<file path="src/rtl/sequencer_pkg.sv">
// rtl/sequencer_pkg.sv - shared state encoding and defaults for the shift-and-add multiplier sequencer
package sequencer_pkg;

   localparam int SEQ_N_DEFAULT = 4;

   localparam logic [1:0] ST_IDLE  = 2'd0;
   localparam logic [1:0] ST_INIT  = 2'd1;
   localparam logic [1:0] ST_ADD   = 2'd2;
   localparam logic [1:0] ST_SHIFT = 2'd3;

   typedef enum logic [1:0] {
      IDLE  = ST_IDLE,
      INIT  = ST_INIT,
      ADD   = ST_ADD,
      SHIFT = ST_SHIFT
   } state_t;

endpackage

</file>
<file path="src/rtl/sequencer_if.sv">
// rtl/sequencer_if.sv - control/status bundle between sequencer and datapath (done gated by SEQUENCER_DONE_PULSE_EN)
import sequencer_pkg::*;

interface sequencer_if #(parameter int N = SEQ_N_DEFAULT);

   logic         start;
   logic         Q0;
   logic         clear;
   logic         add;
   logic         shift;
   logic         ready;
   logic [N-1:0] count;
`ifdef SEQUENCER_DONE_PULSE_EN
   logic         done;

   modport master (output start, Q0, input clear, add, shift, ready, count, done);
   modport slave  (input start, Q0, output clear, add, shift, ready, count, done);
`else
   modport master (output start, Q0, input clear, add, shift, ready, count);
   modport slave  (input start, Q0, output clear, add, shift, ready, count);
`endif

endinterface

</file>
<file path="src/rtl/sequencer.sv">
// rtl/sequencer.sv - shift-and-add multiplier control FSM; SEQUENCER_DONE_PULSE_EN adds a done strobe
import sequencer_pkg::*;

module sequencer #(
   parameter int n = SEQ_N_DEFAULT
) (
   input  logic      clock,
   input  logic      reset,
   sequencer_if.slave bus
);

   state_t         state_q, state_d;
   logic [n-1:0]   count_q, count_d;
   logic           last_iter;

   assign last_iter = (int'(count_q) == n - 1);

   always_comb begin
      state_d = state_q;
      count_d = count_q;
      case (state_q)
         IDLE: begin
            if (bus.start) state_d = INIT;
         end
         INIT: begin
            count_d = '0;
            state_d = ADD;
         end
         ADD: begin
            state_d = SHIFT;
         end
         SHIFT: begin
            // Counter returns to zero on the final shift so IDLE always shows count = 0.
            if (last_iter) begin
               count_d = '0;
               state_d = IDLE;
            end else begin
               count_d = count_q + 1'b1;
               state_d = ADD;
            end
         end
         default: state_d = IDLE;
      endcase
   end

   always_ff @(posedge clock) begin
      if (reset) begin
         state_q <= IDLE;
         count_q <= '0;
      end else begin
         state_q <= state_d;
         count_q <= count_d;
      end
   end

   assign bus.ready = (state_q == IDLE);
   assign bus.clear = (state_q == INIT);
   assign bus.add   = (state_q == ADD) & bus.Q0;
   assign bus.shift = (state_q == SHIFT);
   assign bus.count = count_q;
`ifdef SEQUENCER_DONE_PULSE_EN
   assign bus.done  = (state_q == SHIFT) & last_iter;
`endif

endmodule

</file>
<file path="src/flat_wrapper.sv">
// flat-port wrapper written by rule: the top's interface ports become plain ports
module sequencer_flat 
#(
   parameter int n = SEQ_N_DEFAULT
)
  (clock, reset, bus_start, bus_Q0, bus_clear, bus_add, bus_shift, bus_ready, bus_count);
  sequencer_if #(.N((4))) bus_i ();
  input  logic clock;
  input  logic reset;
  input wire logic [$bits(bus_i.start)-1:0] bus_start;
  input wire logic [$bits(bus_i.Q0)-1:0] bus_Q0;
  output wire logic [$bits(bus_i.clear)-1:0] bus_clear;
  output wire logic [$bits(bus_i.add)-1:0] bus_add;
  output wire logic [$bits(bus_i.shift)-1:0] bus_shift;
  output wire logic [$bits(bus_i.ready)-1:0] bus_ready;
  output wire logic [$bits(bus_i.count)-1:0] bus_count;
  assign bus_i.start = bus_start;
  assign bus_i.Q0 = bus_Q0;
  assign bus_clear = bus_i.clear;
  assign bus_add = bus_i.add;
  assign bus_shift = bus_i.shift;
  assign bus_ready = bus_i.ready;
  assign bus_count = bus_i.count;
  sequencer #(.n(n)) u_core (.clock(clock), .reset(reset), .bus(bus_i));
endmodule
</file>
<file path="config.mk">
export PLATFORM = asap7
export DESIGN_NAME = sequencer_flat
export DESIGN_NICKNAME = d
export VERILOG_FILES = /design/src/rtl/sequencer_pkg.sv /design/src/rtl/sequencer_if.sv /design/src/rtl/sequencer.sv /design/src/flat_wrapper.sv
export SDC_FILE = /design/constraint.sdc
export NUM_CORES = 1
export LEC_CHECK = 0
export BUFFER_PORTS_ARGS = -buffer_cell BUFx2_ASAP7_75t_R
export CORE_AREA = 1 1 5.1 5.3
export CORNER = BC
export DETAILED_ROUTE_END_ITERATION = 8
export DIE_AREA = 0 0 6.1 6.3
export HOLD_SLACK_MARGIN = 6.0
export PLACE_DENSITY_LB_ADDON = 0.2
export SETUP_SLACK_MARGIN = 20.0
export SYNTH_ARGS = -nofsm -noshare
export SYNTH_HDL_FRONTEND = slang
export SYNTH_SLANG_ARGS = --single-unit
</file>
<file path="constraint.sdc">
# times in ps, capacitances in fF
create_clock -name clock -period 190 [get_ports clock]
set_input_delay 19 -clock clock [delete_from_list [all_inputs] [get_ports clock]]
set_output_delay 19 -clock clock [all_outputs]
set_load 2 [all_outputs]
</file>
==> results of run 1 <==
layer usage:
metal | GRT usage (%) | vias to the layer above | share of wire [%]
M7 | 0 | - | 0
M6 | 0 | 0 | 0
M5 | 2.18 | 0 | 5.8
M4 | 2.18 | 10 | 8.1
M3 | 4.88 | 26 | 42
M2 | 6.65 | 184 | 42
M1 | - | 155 | -
worst max-delay path, stage by stage, from the launching register on:
cell and delay (ps):
DFFHQNx1 55, INVx1 19, AND3x1 20, BUFx2 15
kinds of logic after synthesis:
logic type	count (synthesis)
simple gates	13
compound gates	10
flops	6
buf+inv	10
state kept, by name (all words and copies together) (netlist names):
name and flops:
u_core.state_q 2, u_core.bus.count 4
area by class of cell:
type / instances / area (sq um)
inverters: 8 / 0.423
multi-input cells: 23 / 2.36
flip-flops and latches: 6 / 1.75
clock buffers: 3 / 0.219
fillers: 102 / 9.90
well taps: 30 / 0.875
repair buffers: 12 / 0.875
what timing repair did:
item,in CTS,in global routing
hold buffers,1,0
setup buffers,0,0
hold endpoints to repair,1,0
metrics by stage:
step                power, mW  hold WS [ps]  instance area [sq um]  utilization (%)  setup WS, ps
global route            0.113          6.54                   6.50             39.6          28.6
global placement       0.0715          27.4                   6.21             37.9          46.8
floorplan              0.0693          13.7                   4.83                -          60.0
CTS                     0.110          7.40                   6.50             39.6          34.2
detailed placement     0.0715          27.3                   6.21             37.9          46.0
finish                  0.109          7.37                   6.50             39.6          35.0
worst min path at each step:
stage / from / endpoint / slack (ps) / cells after the start
6_report: bus_start / u_core.state_q[0] / 7 / 2
5_1_grt: bus_start / u_core.state_q[0] / 7 / 2
4_1_cts: bus_start / u_core.state_q[0] / 7 / 2
3_5_place_dp: reset / u_core.bus.count[3] / 27 / 2
3_3_place_gp: reset / u_core.bus.count[3] / 27 / 2
2_1_floorplan: reset / u_core.bus.count[3] / 14 / 1
report_power, final:
group	total (mW)	internal, mW	switching [mW]
Sequential	0.0546	0.0500	0.00453
Clock	0.0388	0.0210	0.0178
Combinational	0.0158	0.00888	0.00693
synthesized netlist by cell type (2+ instances only):
library cell	number
AND2x2	4
AO21x1	4
DFFHQNx1	6
NAND2x1	2
INVx1	4
OR5x1	2
BUFx6f	2
AND3x1	2
INVx2	3
OA21x2	2
==> metrics, run 1 <==
Layout Nets 58; FMAX 6450 MHz; Num CTS Buffers 3; P&R area growth vs syn 34.7%; Cells after Synth 39; Setup CP Type flop to primary output; number of synthesized register bits 6; DR pass1 iterations 2; Via density 4.57; static leakage 3.73 nW; Post-synth top flop DFFHQNx1; Slew @ Worst Pin 64.7 ps; IO buf count 11; Rows 15; gr usage total 3.15%; clock latency on the worst-skew pair 26 ps; setup TNS 0 ps; arrival time at the worst endpoint 136 ps; simple-gate share of the synthesized area 27.2%; DR DRC count 0; DR vias 375; vias in the first global route 339; CP Launch Point u_core.state_q[1]; Diodes inserted 0; Cell variety after synth 18; Final Hold Viols 0; Routed WL per cell 1.05 microns; Cells after DPL 78; CTS tree built; PwrDens 16800 mW/mm^2; Worst EP required 171 ps; Hold Crit Class input port to flop; Routed M2 length 36 microns; adder-cell share of the synthesized area 0%; RSZ-0062 raised after global routing false; most frequent cells in the layout BUFx2 (15), DFFHQNx1 (6), INVx1 (4), AND2x2 (4), AO21x1 (4); worst reg2reg startpoint u_core.state_q[0]; largest net degree at the start of global routing 10; DRT Wirelength 86 microns; R2R cell count 3; Rel. slew slack 79.8%; crit path launch type flop; R2R Path End u_core.bus.count[2]; xor/xnor share of the synthesized area 0%; Die Wd 6.10 microns; syn nets 43; root buffer cell BUFx2; reg2reg setup slack 50 ps; Synth Area per Inst 0.124 sq um; largest family of logic cells by synthesized area simple AND/OR/NAND/NOR gates; hpwl dp 70.6 microns; Detail Route Antenna Nets 0; Synthesis Warnings 1; Yosys top cell area share 36.3%; Final Wtd Congestion 0.466; first-pass GRT wire length 143 microns; Setup Skew 0.823 ps; fraction of the yosys area taken by sequential cells 36.3%; Core ar. 16.4 sq um; Tcrit/Tclk final 81.6%; Ports 12; clock sink total 6; Resized Gates After CTS 0; final std cells w/o fill 82; post-synthesis async set-or-reset flop share 0%; endpoint type of the worst setup path primary output; gr ovfl total 0; M4 WL post-DR 7 microns; maxcap violations 0; Max clock buf depth 2; initial detailed-routing violation count 1; Synth Cell Area 4.83 sq um; commonest non-fill, non-tap cell in the layout BUFx2; H-tree levels 1; Max FO, Critical Path 7; Tmin final 155 ps; initial core utilization 29.4%; post-synth top area cell DFFHQNx1; Worst-path clk slew 10 ps; routed wl M3 36 microns; status finished clean; CP endpoint bus_add; Synth area leaders DFFHQNx1 (36%), AND2x2 (7.3%), AO21x1 (7.3%); Die ar. 38.4 sq um; max-slew violation count 0; chip height 6.30 microns; complex-gate fraction of the synthesized area 21.8%; Peak VDD IR 2.46 mV; final setup vio count 0; share of post-route cells with drive strength above 1 53.8%
No activity file was read; power rests on OpenSTA's default activity.
==> run 2, diff against run 1 <==
==> constraint.sdc (replaced) <==
# times in ps, capacitances in fF
create_clock -name clock -period 150 [get_ports clock]
set_input_delay 15 -clock clock [delete_from_list [all_inputs] [get_ports clock]]
set_output_delay 15 -clock clock [all_outputs]
set_load 2 [all_outputs]
==> metrics, run 2 (synthesized netlist as in run 1, its figures left out) <==
status finished clean (unchanged); Num CTS Buffers 3 (unchanged); Detail Route Antenna Nets 0 (unchanged); DR vias 405 (was 375); DR DRC count 0 (unchanged); crit path launch type flop (unchanged); vias in the first global route 388 (was 339); flip-flop and latch area 1.76 sq um (was 1.75 sq um); Cells after DPL 81 (was 78); grt peak-use layer M2 (unchanged); Ports 12 (unchanged); endpoint type of the worst setup path primary output (unchanged); clock sink total 6 (unchanged); Setup CP Type flop to primary output (unchanged); initial detailed-routing violation count 2 (was 1); commonest non-fill, non-tap cell in the layout BUFx2 (unchanged); hpwl dp 73.8 microns (was 70.6 microns); Max FO, Critical Path 5 (was 7); Worst-path clk slew 9 ps (was 10 ps); IO buf count 11 (unchanged); maxcap violations 0 (unchanged); crit-path max cell delay 39 ps (was 55 ps); Rel. slew slack 88.9% (was 79.8%); Slew @ Worst Pin 35.6 ps (was 64.7 ps); RSZ-0062 raised after global routing true (was false); Final Hold Viols 0 (unchanged); clock latency on the worst-skew pair 26 ps (about the same); first-pass GRT wire length 161 microns (was 143 microns); Tcrit/Tclk final 91.2%; setup TNS 0 ps (unchanged); Die ar. 38.4 sq um (unchanged); initial core utilization 29.4% (unchanged); final setup vio count 0 (unchanged); FMAX 7310 MHz; DR pass1 iterations 3 (was 2); Routed M2 length 37 microns (was 36 microns); gr usage total 3.48% (was 3.15%); gr ovfl total 0 (unchanged); Worst EP required 135 ps (was 171 ps); routed wl M3 39 microns (was 36 microns); Diodes inserted 0 (unchanged); Cell Area, Placed 6.47 sq um (was 6.21 sq um); Die Wd 6.10 microns (unchanged); Final Cell Area 7.41 sq um (was 6.50 sq um); cell family with the largest share of critical-path delay buffers and inverters (was flip-flops); PwrDens 20100 mW/mm^2 (was 16800 mW/mm^2); max reg flops 4 (unchanged); fillers 99 (was 102); most frequent cells in the layout BUFx2 (15), BUFx3 (10), DFFHQNx1 (5) (was BUFx2 (15), DFFHQNx1 (6), INVx1 (4), AND2x2 (4), AO21x1 (4)); share of post-route cells with drive strength above 1 64.5% (was 53.8%); most frequent CP cell BUFx3; Routed WL per cell 1.00 microns (was 1.05 microns); root buffer cell BUFx2 (unchanged); Hold Crit Class input port to flop (unchanged); max-slew violation count 0 (unchanged); final std cells w/o fill 92 (was 82); Tmin final 137 ps; Core ar. 16.4 sq um (unchanged); chip height 6.30 microns (unchanged); Via density 4.40 (was 4.57); Setup Skew 0.922 ps (was 0.823 ps); CP Cell Sequence BUFx3, BUFx3, NOR2x2, BUFx2 (was INVx1, AND3x1, BUFx2); Max clock buf depth 2 (unchanged); slowest CP cell DFFHQNx1 (unchanged); H-tree levels 1 (unchanged); M4 WL post-DR 10 microns (was 7 microns); GR Layer Usage M3 5.70% (was 4.88%); arrival time at the worst endpoint 122 ps (was 136 ps); M2 global-route usage 7.19% (was 6.65%); P&R area growth vs syn 53.5% (was 34.7%); Layout Nets 68 (was 58); CTS tree built (unchanged); Rows 15 (unchanged); area of the multi-input gates 2.36 sq um (unchanged); WP buf/inv 3 (was 2); M4 Track Usage GR 2.41% (was 2.18%); Final Wtd Congestion 0.458 (was 0.466); largest net degree at the start of global routing 7 (was 10); Peak VDD IR 4.51 mV (was 2.46 mV); static leakage 4.70 nW (was 3.73 nW); total power 0.149 mW (was 0.109 mW); DRT Wirelength 92 microns (was 86 microns)
run 2: area by class of cell:
type                       instances  area share, %
tap                               30           11.8
inverter                           8           5.91
sequential                         6           23.8
multi-input combinational         23           31.9
clock buffer                       3           2.95
timing repair buffer              22           23.6
run 2: worst paths after layout:
check,start,endpoint,slack (ps),cells past startpoint
worst max register to register,u_core.state_q[0],u_core.bus.count[1],21,6
worst min-delay path,bus_start,u_core.state_q[0],16,3
worst min register to register,u_core.bus.count[2],u_core.bus.count[2],55,2
worst max-delay path,u_core.state_q[1],bus_shift,13,4
run 2: tightest hold or removal path: stages:
cell and delay, ps:
BUFx2 10, BUFx2 12, OA21x2 16
run 2: power by group:
group / internal [mW] / switching [mW] / total [mW]
registers: 0.0636 / 0.00163 / 0.0652
clock network: 0.0265 / 0.0209 / 0.0474
logic: 0.0205 / 0.0157 / 0.0363
total: 0.111 / 0.0383 / 0.149
run 2: metal layers:
layer | share of wire (%) | up-vias
M1 | - | 175
M2 | 40 | 200
M3 | 42 | 21
M4 | 11 | 9
M5 | 5.4 | 0
M6 | 0 | 0
M7 | 0 | -
run 2: per-stage QoR:
stage / hold WS [ps] / utilization (%) / worst slack, ps
floorplan: 9.73 / - / 20.0
global placement: 22.8 / 39.5 / 18.4
detailed placement: 23.0 / 39.5 / 17.4
CTS: 15.9 / 45.1 / 13.2
global route: 15.0 / 45.2 / 8.42
finish: 16.3 / 45.2 / 13.2
run 2: what timing repair did:
item	in CTS	in global routing
gates resized for setup	3	1
hold endpoints to repair	2	0
hold buffers	3	0
endpoints found under the setup margin	4	6
cloned	0	0
pin swaps	1	4
setup buffers	5	0
==> run 3, diff against run 2 <==
--- a/config.mk
+++ b/config.mk
@@ -5,11 +5,10 @@
 export SDC_FILE = /design/constraint.sdc
 export NUM_CORES = 1
 export LEC_CHECK = 0
-export BUFFER_PORTS_ARGS = -buffer_cell BUFx2_ASAP7_75t_R
-export CORE_AREA = 1 1 5.1 5.3
+export CORE_UTILIZATION = 30
 export CORNER = BC
 export DETAILED_ROUTE_END_ITERATION = 8
-export DIE_AREA = 0 0 6.1 6.3
+export DONT_BUFFER_PORTS = 1
 export HOLD_SLACK_MARGIN = 6.0
 export PLACE_DENSITY_LB_ADDON = 0.2
 export SETUP_SLACK_MARGIN = 20.0
==> metrics, run 3 (synthesized netlist as in run 1, its figures left out) <==
arrival time at the worst endpoint 152 ps (was 122 ps); R2R cell count 4 (was 6); Final Hold Viols 0 (unchanged); slowest CP cell DFFHQNx2 (was DFFHQNx1); Slew @ Worst Pin 40.5 ps (was 35.6 ps); P&R area growth vs syn 36.9% (was 53.5%); cell family with the largest share of critical-path delay simple AND/OR/NAND/NOR gates (was buffers and inverters); Worst Hold Depth 3 (unchanged); Die Wd 6.01 microns (was 6.10 microns); clock sink total 6 (unchanged); Worst-path clk slew 10 ps (was 9 ps); RSZ-0062 raised after global routing true (unchanged); CTS tree built (unchanged); chip height 6.01 microns (was 6.30 microns); gr usage total 3.77% (was 3.48%); Die ar. 36.1 sq um (was 38.4 sq um); H-tree levels 1 (unchanged); endpoint type of the worst setup path flop (was primary output); Tcrit/Tclk final 88.9% (was 91.2%); status finished clean (unchanged); hpwl dp 73.7 microns (was 73.8 microns); Rel. slew slack 87.3% (was 88.9%); Tmin final 133 ps (was 137 ps); static leakage 4.14 nW (was 4.70 nW); root buffer cell BUFx2 (unchanged); WP buf/inv 1 (was 3); hold_ws 17.2 ps (was 16.3 ps); clock latency on the worst-skew pair 26 ps (about the same); Num CTS Buffers 3 (unchanged); Peak VDD IR 3.73 mV (was 4.51 mV); Max FO, Critical Path 4 (was 5); crit path launch type flop (unchanged); DR pass1 iterations 1 (was 3); Rows 14 (was 15); most frequent cells in the layout BUFx2 (8), BUFx3 (5), DFFHQNx1 (5) (was BUFx2 (15), BUFx3 (10), DFFHQNx1 (5)); PwrDens 22000 mW/mm^2 (was 20100 mW/mm^2); Routed WL per cell 1.19 microns (was 1.00 microns); final std cells w/o fill 79 (was 92); final setup vio count 0 (unchanged); Detail Route Antenna Nets 0 (unchanged); first-pass GRT wire length 163 microns (was 161 microns); DRT Wirelength 94 microns (was 92 microns); FMAX 7500 MHz (was 7310 MHz); CP Depth 4 (unchanged); initial core utilization 32.4% (was 29.4%); Via density 4.65 (was 4.40); Layout Nets 57 (was 68); crit-path max cell delay 47 ps (was 39 ps); DR DRC count 0 (unchanged); share of post-route cells with drive strength above 1 56.9% (was 64.5%); vias in the first global route 383 (was 388); Hold Crit Class input port to flop (unchanged); Worst EP required 168 ps (was 135 ps); Core ar. 14.9 sq um (was 16.4 sq um); dpl ws 15.6 ps (was 17.4 ps); IO buf count 0 (was 11); max reg flops 4 (unchanged); Diodes inserted 0 (unchanged); Setup CP Type flop to flop (was flop to primary output); Final Wtd Congestion 0.461 (was 0.458); Setup Skew 0.916 ps (was 0.922 ps); maxcap violations 0 (unchanged); Ports 12 (unchanged); CP Cell Sequence BUFx3, OR5x1, OAI22x1, AND2x4 (was BUFx3, BUFx3, NOR2x2, BUFx2); setup TNS 0 ps (unchanged); DR vias 367 (was 405); initial detailed-routing violation count 0 (was 2); Max clock buf depth 2 (unchanged); flip-flop and latch area 1.76 sq um (unchanged); Cells after DPL 68 (was 81); gr ovfl total 0 (unchanged); commonest non-fill, non-tap cell in the layout BUFx2 (unchanged); max-slew violation count 0 (unchanged); fin worst setup slack 16.7 ps (was 13.2 ps); largest net degree at the start of global routing 7 (unchanged); area of the multi-input gates 2.42 sq um (was 2.36 sq um); fillers 90 (was 99)
run 3: worst paths after layout:
| check | from | end | slack [ps] |
|---|---|---|---|
| hold / removal | bus_start | u_core.state_q[0] | 17 |
| hold reg to reg | u_core.bus.count[2] | u_core.bus.count[2] | 52 |
| setup reg to reg | u_core.state_q[0] | u_core.bus.count[2] | 17 |
| setup / recovery | u_core.state_q[0] | u_core.bus.count[2] | 17 |
run 3: worst reg2reg max path: stages (launching register included):
cell and delay, ps:
DFFHQNx2 47, BUFx3 18, OR5x1 31, OAI22x1 13
AND2x4 17
run 3: power by group:
group          switching, mW  internal, mW  leakage, nW
logic                 0.0144        0.0166         2.99
registers            0.00226        0.0636         1.02
clock network         0.0221        0.0266        0.130
total                 0.0387         0.107         4.14
run 3: area by class of cell:
| type | count | share of cell area [%] |
|---|---|---|
| Sequential cell | 6 | 26.7 |
| Inverter | 8 | 6.62 |
| Clock buffer | 3 | 3.31 |
| Multi-Input combinational cell | 23 | 36.6 |
| Timing Repair Buffer | 11 | 14.3 |
| Tap cell | 28 | 12.4 |
run 3: timing repair:
action,CTS,global route
hold buffers,5,0
setup buffers,2,1
endpoints found under the hold margin,4,0
setup endpoints to repair,2,5
resized for setup,1,2
pin swaps,0,1
run 3: stage by stage:
| stage | cell area [sq um] | util, % | total power, mW |
|---|---|---|---|
| floorplan | 4.83 | - | 0.0877 |
| global placement | 5.61 | 37.7 | 0.0886 |
| detailed placement | 5.61 | 37.7 | 0.0888 |
| CTS | 6.44 | 43.2 | 0.144 |
| global route | 6.60 | 44.3 | 0.150 |
| finish | 6.60 | 44.3 | 0.146 |
run 3: layer usage:
layer	global-route usage (%)	share of wire, %	vias up	wire (microns)
M1	-	-	153	-
M2	7.80	37	185	35
M3	6.67	46	19	43
M4	2.17	8.5	10	8
M5	1.99	8.5	0	8
M6	0	0	0	0
M7	0	0	-	0
